===== src/rtl/sample_dma_pkg.sv =====
// Shared definitions for sample_dma: register indexes, CTRL/STATUS bit positions and FSM states.
package sample_dma_pkg;

   localparam logic [2:0] REG_CTRL   = 3'd0;
   localparam logic [2:0] REG_BASE   = 3'd1;
   localparam logic [2:0] REG_LIMIT  = 3'd2;
   localparam logic [2:0] REG_WPTR   = 3'd3;
   localparam logic [2:0] REG_COUNT  = 3'd4;
   localparam logic [2:0] REG_STATUS = 3'd5;

   localparam int CTRL_EN      = 0;
   localparam int CTRL_CIRC    = 1;
   localparam int CTRL_CLR     = 2;
   localparam int CTRL_IRQEN   = 3;
   localparam int CTRL_IRQWRAP = 4;

   localparam int ST_BUSY    = 0;
   localparam int ST_WRAPPED = 1;
   localparam int ST_FULL    = 2;
   localparam int ST_OVERRUN = 3;
   localparam int ST_CFGERR  = 4;

   typedef enum logic [1:0] {
      S_IDLE  = 2'd0,
      S_POP   = 2'd1,
      S_LATCH = 2'd2,
      S_WRITE = 2'd3
   } state_t;

endpackage


===== src/rtl/sample_dma_regs.sv =====
// sample_dma register file: CTRL/BASE/LIMIT, sticky status, capture start and CFGERR check, read mux.
// Defining SAMPLE_DMA_IRQ_EN adds the IRQEN/IRQWRAP control bits and the registered irq output.
module sample_dma_regs
   import sample_dma_pkg::*;
#(
   parameter int AW = 24
) (
   input  logic          clk_48,
   input  logic          irst,
   input  logic [2:0]    reg_addr,
   input  logic          reg_we,
   input  logic [31:0]   reg_wdata,
   output logic [31:0]   reg_rdata,
   input  logic          busy,
   input  logic [AW-1:0] wptr,
   input  logic [31:0]   count,
   input  logic          wrap_evt,
   input  logic          full_evt,
   input  logic          fifo_overflow,
   output logic          en,
   output logic          circ,
   output logic [AW-1:0] base,
   output logic [AW-1:0] limit,
   output logic          start
`ifdef SAMPLE_DMA_IRQ_EN
   ,
   output logic          irq
`endif
);

   logic ctrl_wr;
   logic clr;
   logic en_req;
   logic cfg_ok;
   logic wrapped;
   logic full;
   logic overrun;
   logic cfgerr;
   logic unused_wdata;

   assign ctrl_wr      = reg_we && (reg_addr == REG_CTRL);
   assign clr          = ctrl_wr && reg_wdata[CTRL_CLR];
   assign en_req       = ctrl_wr && reg_wdata[CTRL_EN] && !en;
   assign cfg_ok       = limit > base;
   assign start        = en_req && cfg_ok;
   assign unused_wdata = ^reg_wdata;

   // NOTE: non-blocking assignments so every flop sees pre-edge values; the last assignment in the block wins.
   always_ff @(posedge clk_48 or posedge irst) begin
      if (irst) begin
         en   <= 1'b0;
         circ <= 1'b0;
      end else begin
         if (ctrl_wr && !busy) circ <= reg_wdata[CTRL_CIRC];
         if (ctrl_wr && !reg_wdata[CTRL_EN]) en <= 1'b0;
         else if (start)                     en <= 1'b1;
         if (full_evt) en <= 1'b0;
      end
   end

   always_ff @(posedge clk_48 or posedge irst) begin
      if (irst) begin
         base  <= '0;
         limit <= '0;
      end else if (reg_we && !busy) begin
         if (reg_addr == REG_BASE)  base  <= reg_wdata[AW-1:0];
         if (reg_addr == REG_LIMIT) limit <= reg_wdata[AW-1:0];
      end
   end

   // Clears are applied first so an event in the same cycle always leaves its bit set.
   always_ff @(posedge clk_48 or posedge irst) begin
      if (irst) begin
         wrapped <= 1'b0;
         full    <= 1'b0;
         overrun <= 1'b0;
         cfgerr  <= 1'b0;
      end else begin
         if (clr) begin
            wrapped <= 1'b0;
            full    <= 1'b0;
            overrun <= 1'b0;
            cfgerr  <= 1'b0;
         end
         if (start) begin
            wrapped <= 1'b0;
            full    <= 1'b0;
            cfgerr  <= 1'b0;
         end
         if (en_req && !cfg_ok) cfgerr  <= 1'b1;
         if (wrap_evt)          wrapped <= 1'b1;
         if (full_evt)          full    <= 1'b1;
         if (fifo_overflow)     overrun <= 1'b1;
      end
   end

`ifdef SAMPLE_DMA_IRQ_EN
   logic irqen;
   logic irqwrap;

   always_ff @(posedge clk_48 or posedge irst) begin
      if (irst) begin
         irqen   <= 1'b0;
         irqwrap <= 1'b0;
         irq     <= 1'b0;
      end else begin
         if (ctrl_wr) begin
            irqen   <= reg_wdata[CTRL_IRQEN];
            irqwrap <= reg_wdata[CTRL_IRQWRAP];
         end
         irq <= !clr && irqen && (full || overrun || (irqwrap && wrapped));
      end
   end
`endif

   // NOTE: default assigned first so every path drives reg_rdata and no latch is inferred.
   always_comb begin
      reg_rdata = '0;
      case (reg_addr)
         REG_CTRL: begin
            reg_rdata[CTRL_EN]   = en;
            reg_rdata[CTRL_CIRC] = circ;
`ifdef SAMPLE_DMA_IRQ_EN
            reg_rdata[CTRL_IRQEN]   = irqen;
            reg_rdata[CTRL_IRQWRAP] = irqwrap;
`endif
         end
         REG_BASE:  reg_rdata = 32'(base);
         REG_LIMIT: reg_rdata = 32'(limit);
         REG_WPTR:  reg_rdata = 32'(wptr);
         REG_COUNT: reg_rdata = count;
         REG_STATUS: begin
            reg_rdata[ST_BUSY]    = busy;
            reg_rdata[ST_WRAPPED] = wrapped;
            reg_rdata[ST_FULL]    = full;
            reg_rdata[ST_OVERRUN] = overrun;
            reg_rdata[ST_CFGERR]  = cfgerr;
         end
         default:   reg_rdata = '0;
      endcase
   end

endmodule


===== src/rtl/sample_dma.sv =====
// Drains the sample FIFO into the SDRAM write channel over a [BASE, LIMIT) word window, one-shot or circular.
// Defining SAMPLE_DMA_IRQ_EN adds the irq output.
module sample_dma
   import sample_dma_pkg::*;
#(
   parameter int AW = 24,
   parameter int DW = 16
) (
   input  logic          clk_48,
   input  logic          irst,
   input  logic          fifo_empty,
   output logic          fifo_rd,
   input  logic [DW-1:0] fifo_data,
   input  logic          fifo_overflow,
   output logic [AW-1:0] awaddr,
   output logic [DW-1:0] wdata,
   output logic          wvalid,
   input  logic          wready,
   input  logic [2:0]    reg_addr,
   input  logic          reg_we,
   input  logic [31:0]   reg_wdata,
   output logic [31:0]   reg_rdata
`ifdef SAMPLE_DMA_IRQ_EN
   ,
   output logic          irq
`endif
);

   state_t        state;
   state_t        state_nxt;
   logic          en;
   logic          circ;
   logic          start;
   logic          busy;
   logic          hs;
   logic          at_end;
   logic          wrap_evt;
   logic          full_evt;
   logic [AW-1:0] base;
   logic [AW-1:0] limit;
   logic [AW-1:0] wptr;
   logic [31:0]   count;

   assign busy     = (state != S_IDLE);
   assign hs       = wvalid && wready;
   assign at_end   = (wptr + AW'(1)) == limit;
   assign wrap_evt = hs && at_end && circ;
   assign full_evt = hs && at_end && !circ;

   sample_dma_regs #(.AW(AW)) u_regs (
      .clk_48        (clk_48),
      .irst          (irst),
      .reg_addr      (reg_addr),
      .reg_we        (reg_we),
      .reg_wdata     (reg_wdata),
      .reg_rdata     (reg_rdata),
      .busy          (busy),
      .wptr          (wptr),
      .count         (count),
      .wrap_evt      (wrap_evt),
      .full_evt      (full_evt),
      .fifo_overflow (fifo_overflow),
      .en            (en),
      .circ          (circ),
      .base          (base),
      .limit         (limit),
      .start         (start)
`ifdef SAMPLE_DMA_IRQ_EN
      ,
      .irq           (irq)
`endif
   );

   always_ff @(posedge clk_48 or posedge irst) begin
      if (irst) state <= S_IDLE;
      else      state <= state_nxt;
   end

   // EN still reads 1 on the cycle the buffer fills, so full_evt must block the back-to-back pop.
   always_comb begin
      state_nxt = state;
      fifo_rd   = 1'b0;
      case (state)
         S_IDLE: begin
            if (en && !fifo_empty) begin
               fifo_rd   = 1'b1;
               state_nxt = S_POP;
            end
         end
         S_POP:   state_nxt = S_LATCH;
         S_LATCH: state_nxt = S_WRITE;
         S_WRITE: begin
            if (hs) begin
               if (en && !fifo_empty && !full_evt) begin
                  fifo_rd   = 1'b1;
                  state_nxt = S_POP;
               end else begin
                  state_nxt = S_IDLE;
               end
            end
         end
         default: state_nxt = S_IDLE;
      endcase
   end

   always_ff @(posedge clk_48 or posedge irst) begin
      if (irst) begin
         wvalid <= 1'b0;
         awaddr <= '0;
         wdata  <= '0;
      end else if (state == S_LATCH) begin
         wvalid <= 1'b1;
         awaddr <= wptr;
         wdata  <= fifo_data;
      end else if (hs) begin
         wvalid <= 1'b0;
      end
   end

   always_ff @(posedge clk_48 or posedge irst) begin
      if (irst) begin
         wptr  <= '0;
         count <= '0;
      end else if (start) begin
         wptr  <= base;
         count <= '0;
      end else if (hs) begin
         if (count != 32'hFFFF_FFFF) count <= count + 32'd1;
         if (at_end && circ) wptr <= base;
         else                wptr <= wptr + AW'(1);
      end
   end

endmodule


===== config.mk =====
export PLATFORM = ihp-sg13g2
export DESIGN_NAME = sample_dma
export DESIGN_NICKNAME = d
export VERILOG_FILES = /design/src/rtl/sample_dma_pkg.sv /design/src/rtl/sample_dma_regs.sv /design/src/rtl/sample_dma.sv
export SDC_FILE = /design/constraint.sdc
export NUM_CORES = 1
export LEC_CHECK = 0
export BUFFER_PORTS_ARGS = -buffer_cell sg13g2_buf_1
export CAP_MARGIN = 5
export CORE_MARGIN = 30
export CORE_UTILIZATION = 45
export CTS_BUF_LIST = sg13g2_buf_4 sg13g2_buf_8 sg13g2_buf_16
export CTS_CLUSTER_DIAMETER = 100
export CTS_CLUSTER_SIZE = 7
export DETAILED_ROUTE_END_ITERATION = 10
export PLACE_DENSITY = 0.65
export SYNTH_ARGS = -nofsm -noshare
export SYNTH_HDL_FRONTEND = slang
export SYNTH_SLANG_ARGS = --single-unit
export TNS_END_PERCENT = 100

===== constraint.sdc =====
create_clock -name clk_48 -period 4.2 [get_ports clk_48]
set_input_delay 0.42 -clock clk_48 [delete_from_list [all_inputs] [get_ports clk_48]]
set_output_delay 0.42 -clock clk_48 [all_outputs]
set_load 0.01 [all_outputs]

* Word level (Yosys, flattened, before mapping)
Cells that the tools add are included.
** Operators by class
- Multiplexer cells :: 28
- $add $sub $neg :: 2
- Reduce and logical (&&, ||, !) cells :: 38
- Equal/unequal tests :: 12
- Order comparisons :: 1
** Operators with widths (count)
- 27-bit one-hot mux with 4 select lines :: 1
- 32-bit two-way mux :: 3
- 24-bit two-way mux :: 3
- 32-bit by 1-bit adder with 32-bit output, second input constant :: 1
- 32-bit != test, second input constant :: 1
- 24-bit by 1-bit adder with 24-bit output, second input constant :: 1
- 24-bit == test :: 1
- 24-bit > comparator :: 1
- 1-bit logical AND :: 16
- 1-bit two-way mux :: 15
- 3-bit one-hot mux with 5 select lines :: 1
- 2-bit one-hot mux with 6 select lines :: 1
- 3-bit nonzero test :: 4
- 2-bit nonzero test :: 5
- 2-bit one-hot mux with 4 select lines :: 1
- 2-bit AND reduction :: 4
- 1-bit logical NOT :: 7
- 3-bit by 2-bit == test with 1-bit output, second input constant :: 2
- 3-bit == test, second input constant :: 2
- 2-bit == test, second input constant :: 2
- 2-bit two-way mux :: 2
- 2-bit != test, second input constant :: 2
- 3-bit by 1-bit == test with 1-bit output, second input constant :: 1
- 3-bit logical NOT :: 1
- other kinds (3) :: 3
** Storage, ports and cells
- Flip-flop bits (word level) :: 153
- Input port bits :: 57
- Word-level logic and storage cells :: 95
- Output and inout bits :: 74

* Longest topological paths before layout
Gate-level depths: netlist of run 1.
- Depth after elaboration :: 9
- Gate-level depth with buffers :: 15
- Depth with buffers taken out :: 9

* By module
Synthesis of run 1 repeated with hierarchy kept, for this count alone.
** Unflattened totals
- Cell total of the unflattened synthesis :: 1046
- Area, all modules :: 16687.3 sq um
** Modules (own cells, without submodules)
- sample_dma :: area each 10423.1 sq um, cells each 657, sequential area each 4849.9 sq um, times used 1
- sample_dma_regs :: area each 6264.1 sq um, cells each 389, sequential area each 2645.4 sq um, times used 1

* Worst setup path after synthesis of run 1
Ideal clock, no wire load.
- Path type :: reg-to-output
- Start point :: reg wptr[12]
- End point :: out fifo_rd
- Required time :: 3.780 ns
- Cell stages (with the launch flop) :: 13
- Setup slack :: 2.116 ns
- Buffers on the path :: 3
- Data arrival time :: 1.664 ns
- Cell sequence :: dfrbpq_1 buf_8 and4_1 buf_2 and4_1 buf_2 nand3_1 mux2_1 or3_1 nor4_1 nand3_1 a21oi_1 nor2b_1
** Between the ends
- Longest elaborated chain between the ends :: 9
** Ends and longest elaborated chain
- from (decl) :: line sample_dma.sv:41 : logic [AW-1:0] wptr;
- from (signal assigned) :: line sample_dma.sv:125 : wptr <= base;
- from (signal assigned) :: line sample_dma.sv:129 : if (at_end && circ) wptr <= base;
- from (signal assigned) :: line sample_dma.sv:130 : else wptr <= wptr + AW'(1);
- 24-bit by 1-bit adder with 24-bit output :: line sample_dma.sv:46 : assign at_end = (wptr + AW'(1)) == limit;
- 24-bit == test :: line sample_dma.sv:46
- 1-bit logical AND (2 in series) :: line sample_dma.sv:48 : assign full_evt = hs && at_end && !circ;
- 1-bit logical NOT :: line sample_dma.sv:94 : if (en && !fifo_empty && !full_evt) begin
- 1-bit logical AND :: line sample_dma.sv:94
- 1-bit two-way mux :: line sample_dma.sv:94
- 1-bit two-way mux :: line sample_dma.sv:93 : if (hs) begin
- 1-bit one-hot mux with 2 select lines :: line sample_dma.sv:83 : case (state)
- to (decl) :: line sample_dma.sv:12 : output logic fifo_rd,
Every way passes these cells.

* Final worst setup path of run 1
- Start point :: reg wptr[1]
- End point :: out fifo_rd
Same word-level chain as after synthesis.

==> results of run 1 <==
-- state kept, by name (all words and copies together) (netlist names), 2 cells and up --
register,count
wdata,16
awaddr,24
state,2
count,32
u_regs.base,24
u_regs.limit,24
wptr,24
-- cell usage after synthesis, drive strengths merged (26+ instances only) --
cell    number
a22oi       67
buf         95
dfrbpq     153
inv         38
mux2       104
nand2       62
nand2b      32
nand3       40
nor2        61
o21ai       42
xnor2       26
xor2        43
-- worst max-delay path by stage --
| stage | slack [ns] | startpoint | cells past startpoint | end |
|---|---|---|---|---|
| 2_1_floorplan | 0.97 | irst | 1 | awaddr[0] |
| 3_3_place_gp | 1.37 | wptr[1] | 11 | fifo_rd |
| 3_5_place_dp | 1.27 | wptr[1] | 11 | fifo_rd |
| 4_1_cts | 0.85 | wptr[1] | 11 | fifo_rd |
| 5_1_grt | 0.59 | wptr[1] | 11 | fifo_rd |
| 6_report | 0.82 | wptr[1] | 11 | fifo_rd |
-- worst reg2reg max path: stages (launching register included) --
cell	delay [ns]
dfrbpq_1	0.23
buf_1	0.18
and4_1	0.29
buf_1	0.18
nand4_1	0.25
mux2_1	0.20
nor3_2	0.09
nand4_1	0.14
or4_1	0.24
o21ai_1	0.34
buf_1	0.25
buf_1	0.16
mux2_1	0.18
-- stage by stage --
step	instance area [sq um]	power, mW	setup slack [ns]	util, %	cells
after floorplan	16300	3.63	0.966	-	950
after global placement	16800	3.90	1.37	46.7	1057
after detailed placement	16800	3.92	1.27	46.7	1057
after CTS	18300	5.55	0.847	51.1	1113
after global routing	18300	5.78	0.591	51.1	1113
final	18300	5.51	0.820	51.1	1113
-- logic make-up (layout without fill, tap and decap cells) --
| logic type | Yosys count | in the layout |
|---|---|---|
| AO/OA/AOI/OAI | 150 | 150 |
| XOR/XNOR | 69 | 69 |
| buffers and inverters | 133 | 296 |
| flip-flops | 153 | 153 |
| multiplexers | 104 | 104 |
| AND/OR/NAND/NOR | 341 | 341 |
-- layout by cell type (no fill, tap or decap), drive strengths merged, types with 40 or more instances in the layout --
cell type,count
inv,45
a22oi,67
buf,251
nand2,62
mux2,104
xor2,43
o21ai,42
nand3,40
nor2,61
dfrbpq,153
-- metal layers --
layer | wire [microns] | track usage, %
Metal5 | 0 | 0
Metal2 | 17300 | 17.9
Metal4 | 1190 | 0.111
Metal3 | 16600 | 12.6
-- power breakdown --
part           switching (mW)  internal, mW
registers               0.260          2.47
clock network           0.490          1.13
logic                   0.587         0.569
-- layout make-up --
type,instances,area [sq um],share of cell area (%)
inverters,38,207,1.13
repair buffers,202,1470,8.01
clock buffers,49,1500,8.22
flip-flops and latches,153,7500,41.0
multi-input cells,664,7580,41.5
clock inverters,7,38.1,0.208
==> flow_summary.toml, run 1 <==
[yosys]
yosys_warnings = 1
synth_compound_area_share_pct = 9.58
synth_comb_area_leader = "simple AND/OR/NAND/NOR gates"
synth-xor-area-share_pct = 6.15
ys_top_cells_by_area = "dfrbpq_1, mux2_1, a22oi_1"
synth_mux_area_share_pct = 11.6
synth_area_sq_mm = 0.0163
synthDistinctLibCells = 35
ys_seq_area_share_pct = 46.0
ys.flop_type = "dfrbpq_1"
postSynthCellCount = 950
synthSimpleGateAreaFrac_pct = 19.2
synth.top_cell.area_share_pct = 46.0
syn-num-nets = 1007
syn_avg_cell_area_sq_um = 17.2
synth_largest_area_cell = "dfrbpq_1"
synth_seq_cells = 153

[status]
violations = "max-fanout violations"
status = "complete, but fails checks"

[sta]
hold_viol = 0
relSlewSlack_pct = 76.1
fmax_ghz = 0.296
drv_slew = 0
skew_ns = 0.00489
setup_tns_ns = 0
rsz0062_at_grt = "no"
tightest_slew_ns = 0.600
period_minus_slack_ns = 3.38
fanout_violations = 1
setup-violations-final = 0
fin_crit_sh_pct = 80.5
whs_ns = 0.214

[die]
die_w_microns = 250
taps = 0
io_pins = 131
core_area_sq_mm = 0.0358
die_h_microns = 250
dieArea_sq_mm = 0.0627
rows = 50
start_util_pct = 45.5

[critical_path]
cp-end-kind = "output pin"
r2r_slack_ns = 1.35
crit_arrival_ns = 2.96
reg2regPathDepth = 12
worstSetupPathType = "reg -> out"
critPathLaunchType = "register"
reg2reg_to = "wptr[18]"
r2r-start = "wptr[1]"
worstPathMaxFanout = 7
slowest_delay_ns = 0.38
cp.required_ns = 3.78
crit_family = "simple AND/OR/NAND/NOR gates"
critPathSlowestCell = "nor4_1"
crit_path_cell_trace = "buf_1 -> nand4_1 -> nor3_1 -> a21oi_1 -> nor4_1 -> a21oi_1 -> nor4_1 -> nand3_1 -> a21oi_1 -> nor2b_1 -> buf_1"
crit_top_cell = "a21oi_1"
cp_num_buf_inv = 2

[clock_tree]
worst_skew_pair.late_latency_ns = 0.37
cts_resized = 0
postCtsSetupBuffers = 0
root_buffer = "buf_8"
cts_buffers = 49
clock_sinks = 153
cts_buffer_depth = 3
cts_hold_buf = 0
cts_tree = "done"
clkTransAtPathRegs_ns = 0.03
ctsHtreeMaxLevel = 5

[routing]
ant_nets = 0
wl_per_cell_microns = 31.5
vias = 7261
drc = 0
dr.pass1.iters = 4
routed_wl_microns = 35100
drt_iter0_drc = 434
viasPerCell = 6.52

[global_routing]
overflow = 0
antenna_found_initial = 0
grt_pass1_vias = 7382
grt_max_degree = 17
grt_usage_pct = 7.51
grt_pass1_wl_microns = 53200

[layout]
drive_gt1_share_pct = 4.94
n_fill_cell = 2049
synthToLayoutAreaGrowth_pct = 12.2
fin_nets = 1165
antenna_cells = 0

[power_and_ir_drop]
ir_worst_vdd_v = 0.00785
leakagePower_nw = 1200
power_density_mw_per_mm2 = 301

[placement]
gp_congestion = 0.527
hpwl_microns = 28100
port_buffers = 122

[hold_path]
min_to = "u_regs.overrun"
worstHoldStart = "fifo_overflow"
worst_hold_path_type = "in -> reg"
holdPathStages = 2

[flow_run]
cap_violations = 0
Note: power is estimated with default switching activity, not from simulation.
==> inputs of run 2 (changes only) <==
ABC_AREA = 1   (was not set)
PLACE_DENSITY = 0.67   (was 0.65)
clock period = 2.9 ns   (was 4.2 ns; I/O delays follow)
==> run 2 against run 1 <==
Net effect: the run ends with max-fanout violations, negative setup slack unresolved; routed wire length grew 8.5%; flip-flop and latch count is the same; power grew 3.0%; critical path depth grew 11; first-iteration DRC count shrank 7.8%; clock skew grew 0.0037 ns; global-route usage grew 0.46 points; hold slack lost 0.14 ns; die area shrank 0.14%; core utilization grew 4.5 points; critical path type unchanged; via count grew 17%; sequential power grew 8.4%.
==> flow_summary.toml, run 2 <==
[status]
status = "complete, but fails checks"
violations = "max-fanout violations, negative setup slack"

[critical_path]
crit_path_cell_trace = "nand2_2 -> nor3_2 -> nand4_1 -> nor3_2 -> nand4_1 -> buf_2 -> nor3_2 -> nand3_1 -> buf_4 -> nor3_2 -> nand3_1 -> buf_4 -> nor3_2 -> nand2_1 -> nand2_1 -> xor2_1 -> nand3_1 -> nor3_2 -> inv_2 -> nor2_2 -> nor3_2 -> buf_2"
cp.required_ns = 2.61
cp-end-kind = "output pin"
worstPathMaxFanout = 3
r2r_slack_ns = -0.02
slowest_delay_ns = 0.21
reg2regPathDepth = 26
critPathLaunchType = "register"
critPathSlowestCell = "dfrbpq_2"
crit_top_cell = "nor3_2"
worstSetupPathType = "reg -> out"
crit_arrival_ns = 2.89

[routing]
ant_nets = 0
routed_wl_microns = 38100
metal2_length_microns = 19200
drt_iter0_drc = 400
dr.pass1.iters = 4
vias = 8487
wl_per_cell_microns = 26.3
wl_metal4_microns = 1500
viasPerCell = 5.86
drc = 0
metal3_length_microns = 17400

[sta]
fmax_ghz = 0.315
hold_viol = 0
whs_ns = 0.0793
tightest_slew_ns = 0.377
fin_crit_sh_pct = 109
setup-violations-final = 6
fanout_violations = 1
fin_ws_ns = -0.275
period_minus_slack_ns = 3.18
relSlewSlack_pct = 85.0
setup_tns_ns = -0.311
skew_ns = 0.00856
drv_slew = 0
rsz0062_at_grt = "yes"

[clock_tree]
root_buffer = "buf_8"
ctsHtreeMaxLevel = 5
cts_tree = "done"
worst_skew_pair.late_latency_ns = 0.37
cts_buffers = 49
cts_hold_buf = 0
clock_sinks = 153
cts_buffer_depth = 3
clkTransAtPathRegs_ns = 0.03

[yosys]
syn_avg_cell_area_sq_um = 14.0
synth_largest_area_cell = "dfrbpq_1"
ys_top_cells_by_count = "nand2_1, dfrbpq_1, inv_1"
synthDistinctLibCells = 32
postSynthCellCount = 1161
yosys_warnings = 1
synth_area_sq_mm = 0.0163
ys.flop_type = "dfrbpq_1"
ys_top_cells_by_area = "dfrbpq_1, nand2_1, nand2_2"
synth_seq_cells = 153
ys_seq_area_share_pct = 46.1
yosysMostFrequentCell = "nand2_1"
synth.top_cell.area_share_pct = 46.1
syn-num-nets = 1218

[global_routing]
grt_usage_pct = 7.97
grt_max_degree = 17
antenna_found_initial = 0
grt_pass1_vias = 8610
grt_pass1_wl_microns = 57600
overflow = 0

[die]
dieArea_sq_mm = 0.0626
rows = 50
die_h_microns = 250
die_w_microns = 250
start_util_pct = 45.4
io_pins = 131
core_area_sq_mm = 0.0358
taps = 0

[layout]
post-route-util_pct = 55.6
final_common_cell = "buf_1"
antenna_cells = 0
max_flop_register = "count"
final_cell_area_sq_mm = 0.0199
drive_gt1_share_pct = 18.5
layout_common_cells = "buf_1, nand2_1, dfrbpq_1, nand2_2, inv_1"
synthToLayoutAreaGrowth_pct = 22.4
fin_nets = 1500
largest_register_ffs = 32

[placement]
pre_cts_slack_ns = 0.00364
port_buffers = 122
hpwl_microns = 30100
place_area_sq_mm = 0.0178
gp_congestion = 0.536

[power_and_ir_drop]
power_density_mw_per_mm2 = 285
leakagePower_nw = 1100
ir_worst_vdd_v = 0.00635

[hold_path]
holdPathStages = 2
worst_hold_path_type = "in -> reg"

[flow_run]
cap_violations = 0
## run 2: changes by cell type in the layout (fill, tap and decap cells not counted), sizes merged, moves of 18 or more
cell and delta:
and2 -22, o21ai +18, inv +90, nor2 +34, nand3 +43, nand2b -26
xor2 -38, mux2 -87, buf +96, nand2 +286, nor3 +21
## run 2: cell families after synthesis
logic type,Yosys count,share of synthesized area [%]
muxes,17,1.90
xor gates and xnor gates,19,1.70
buffers and inverters,195,8.33
DFF,153,46.1
AOI/OAI and AO/OA,164,9.99
and+or+nand+nor,613,32.0
## run 2: path summary, 6_finish.rpt
path	start	end
worst max-delay path	wptr[0]	fifo_rd
worst min-delay path	fifo_overflow	u_regs.overrun
worst max register to register	wptr[0]	wptr[15]
worst min register to register	count[30]	count[30]
max in group asynchronous	irst	u_regs.limit[19]
min in group asynchronous	irst	wptr[2]
## run 2: layer usage
layer   up-vias  track usage (%)  share of wire (%)
Metal1     4468                -                  -
Metal5        -                0                  0
Metal2     3803             19.3                 50
Metal4        0           0.0765                3.9
Metal3      216             13.2                 46
## run 2: critical path: cells and delay by family, from the launching register on
| kind | cells | cell delay (ns) |
|---|---|---|
| and+or+nand+nor | 16 | 1.66 |
| buffers and inverters | 5 | 0.49 |
| xor gates and xnor gates | 1 | 0.15 |
| DFF | 1 | 0.21 |
## run 2: metrics by stage
step / power [mW] / instances
floorplan: 3.19 / 1161
global placement: 3.28 / 1368
detailed placement: 3.28 / 1368
CTS: 5.68 / 1436
global route: 5.84 / 1448
finish: 5.68 / 1448
## run 2: area by class of cell
type	instances	area (sq um)
clock buffer	49	1500
clock inverter	7	38.1
fill	2052	15900
inverter	128	708
multi-input combinational	813	7700
sequential	153	7500
timing repair buffer	298	2470
## run 2: what timing repair did
action | CTS | global route
gates resized for setup | 29 | 74
setup buffers | 12 | 19
pin swaps | 7 | 54
setup endpoints to repair | 11 | 56
## run 2: power breakdown
part           total [mW]  switching [mW]  internal, mW
Clock                2.38           0.734          1.64
Combinational       0.344           0.211         0.133
Sequential           2.96          0.0319          2.93
Total                5.68           0.977          4.70
==> inputs of run 3 (changes only) <==
CAP_MARGIN = not set   (was 5)
PLACE_DENSITY = 0.65   (was 0.67)
clock period = 4.1 ns   (was 2.9 ns; I/O delays follow)
==> run 3 against run 2 <==
Net effect: the run ends with max-fanout violations unresolved; clock skew rose by 0.019 ns; setup slack better by 0.66 ns; final cell count shrank 5.2%; combinational power shrank 44%; die area unchanged; highest routed layer unchanged.
==> flow_summary.toml, run 3 (synthesis results as in run 2) <==
[status]
status = "complete, but fails checks"
violations = "max-fanout violations"

[layout]
synthToLayoutAreaGrowth_pct = 15.5
layout_common_cells = "nand2_1, buf_1, dfrbpq_1, inv_1, nor2_1"
final-seq-area_sq_mm = 0.00750
antenna_cells = 0
final_common_cell = "nand2_1"
max_flop_register = "count"
finalNonFillerCells = 1372
n_fill_cell = 2116
largest_register_ffs = 32
fin_nets = 1424
drive_gt1_share_pct = 11.8
multi_input_area_sq_mm = 0.00743

[placement]
port_buffers = 122
pre_cts_slack_ns = 0.563
hpwl_microns = 29500
gp_congestion = 0.538
place_inst = 1306

[power_and_ir_drop]
switchingPower_mw = 0.668
seqPwrFrac_pct = 52.9
ir_worst_vdd_v = 0.00409
power_frac_comb_pct = 4.9
leakagePower_nw = 1150
p_sw_share_pct = 16.8
pwr-share-clk_pct = 42.2
total_power_mw = 3.97
power_density_mw_per_mm2 = 211
p_int_mw = 3.30

[global_routing]
grt_pass1_vias = 8336
grt_usage_pct = 7.79
antenna_found_initial = 0
overflow = 0
grt_max_degree = 17
grt_pass1_wl_microns = 56500

[routing]
wl_per_cell_microns = 26.8
metal2_length_microns = 18200
ant_nets = 0
metal3_length_microns = 17600
viasPerCell = 5.95
routed_wl_microns = 36800
vias = 8157
dr.pass1.iters = 5
drc = 0
drt_iter0_drc = 376
wl_metal4_microns = 994

[die]
dieArea_sq_mm = 0.0626
die_w_microns = 250
start_util_pct = 45.4
io_pins = 131
rows = 50
die_h_microns = 250
core_area_sq_mm = 0.0358
taps = 0

[critical_path]
cp-startpoint = "wptr[0]"
worstPathMaxFanout = 7
critPathLaunchType = "register"
setup.worst_path.end = "fifo_rd"
worstSetupPathType = "reg -> out"
reg2reg_to = "count[8]"
r2r_slack_ns = 0.66
r2r-start = "count[0]"
cp-end-kind = "output pin"
reg2regPathDepth = 29
crit_arrival_ns = 3.31
cp.required_ns = 3.69

[hold_path]
worst_hold_path_type = "in -> reg"

[sta]
fin_crit_sh_pct = 90.6
rsz0062_at_grt = "no"
relSlewSlack_pct = 79.6
fanout_violations = 1
setup-violations-final = 0
period_minus_slack_ns = 3.72
fmax_ghz = 0.269
hold_viol = 0
tightest_slew_ns = 0.511
fin_ws_ns = 0.384
drv_slew = 0
skew_ns = 0.0272
setup_tns_ns = 0

[clock_tree]
worst_skew_pair.late_latency_ns = 0.38
clock_sinks = 153
root_buffer = "buf_8"
cts_hold_buf = 0
cts_buffers = 49
clkTransAtPathRegs_ns = 0.02
ctsHtreeMaxLevel = 5
cts_tree = "done"
cts_buffer_depth = 3

[flow_run]
cap_violations = 0
## run 3: worst min-delay path by stage
| stage | startpoint | endpoint | slack [ns] | depth (start not counted) |
|---|---|---|---|---|
| final | fifo_overflow | u_regs.overrun | 0.20 | 2 |
| after detailed placement | count[30] | count[30] | 0.29 | 2 |
| after CTS | fifo_data[8] | wdata[8] | 0.18 | 2 |
| after floorplan | count[30] | count[30] | 0.27 | 2 |
| after global routing | reg_wdata[18] | u_regs.limit[18] | 0.14 | 3 |
| after global placement | count[30] | count[30] | 0.28 | 2 |
## run 3: cell type report
cell class	instances	area share, %
Clock buffer	49	8.01
Clock inverter	7	0.203
Inverter	128	3.74
Multi-Input combinational cell	813	39.5
Sequential cell	153	39.9
Timing Repair Buffer	222	8.64
## run 3: through the flow
| step | utilization [%] | hold WS [ns] | cell area (sq um) |
|---|---|---|---|
| after floorplan | - | 0.271 | 16300 |
| after global placement | 47.9 | 0.280 | 17200 |
| after detailed placement | 47.9 | 0.289 | 17200 |
| after CTS | 52.2 | 0.181 | 18700 |
| after global routing | 52.4 | 0.136 | 18800 |
| final | 52.4 | 0.204 | 18800 |
## run 3: power by group through the flow
stage,Combinational (mW),Sequential (mW),Clock [mW]
2_1_floorplan,0.155,2.11,0
3_3_place_gp,0.188,2.11,0
3_5_place_dp,0.193,2.12,0
4_1_cts,0.194,2.10,1.69
5_1_grt,0.217,2.10,1.76
6_report,0.193,2.10,1.67
## run 3: repair_timing
item                       4_1_cts  5_1_grt
resized for setup                0        1
setup buffers                    0       10
setup endpoints to repair        0        1
## run 3: metal layers
layer / vias up / GRT usage (%) / part of all wire, %
Metal1: 4303 / - / -
Metal4: 0 / 0.174 / 2.7
Metal2: 3703 / 18.3 / 50
Metal3: 151 / 13.2 / 48
Metal5: - / 0 / 0
## run 3: worst max-delay path: stages, from the launching register on
cell      delay [ns]
dfrbpq_1        0.28
nand2_2         0.12
nor3_1          0.23
nand4_1         0.15
buf_2           0.12
nor3_2          0.12
nand4_1         0.13
buf_4           0.12
nor3_2          0.08
nand3_1         0.21
nor3_2          0.15
nand3_1         0.19
nor3_1          0.18
nand3_1         0.14
nand2_1         0.08
nand2_1         0.06
nand2_1         0.05
nand3_1         0.11
nor3_2          0.14
inv_1           0.08
nor2_1          0.06
nor3_1          0.04
buf_1           0.10
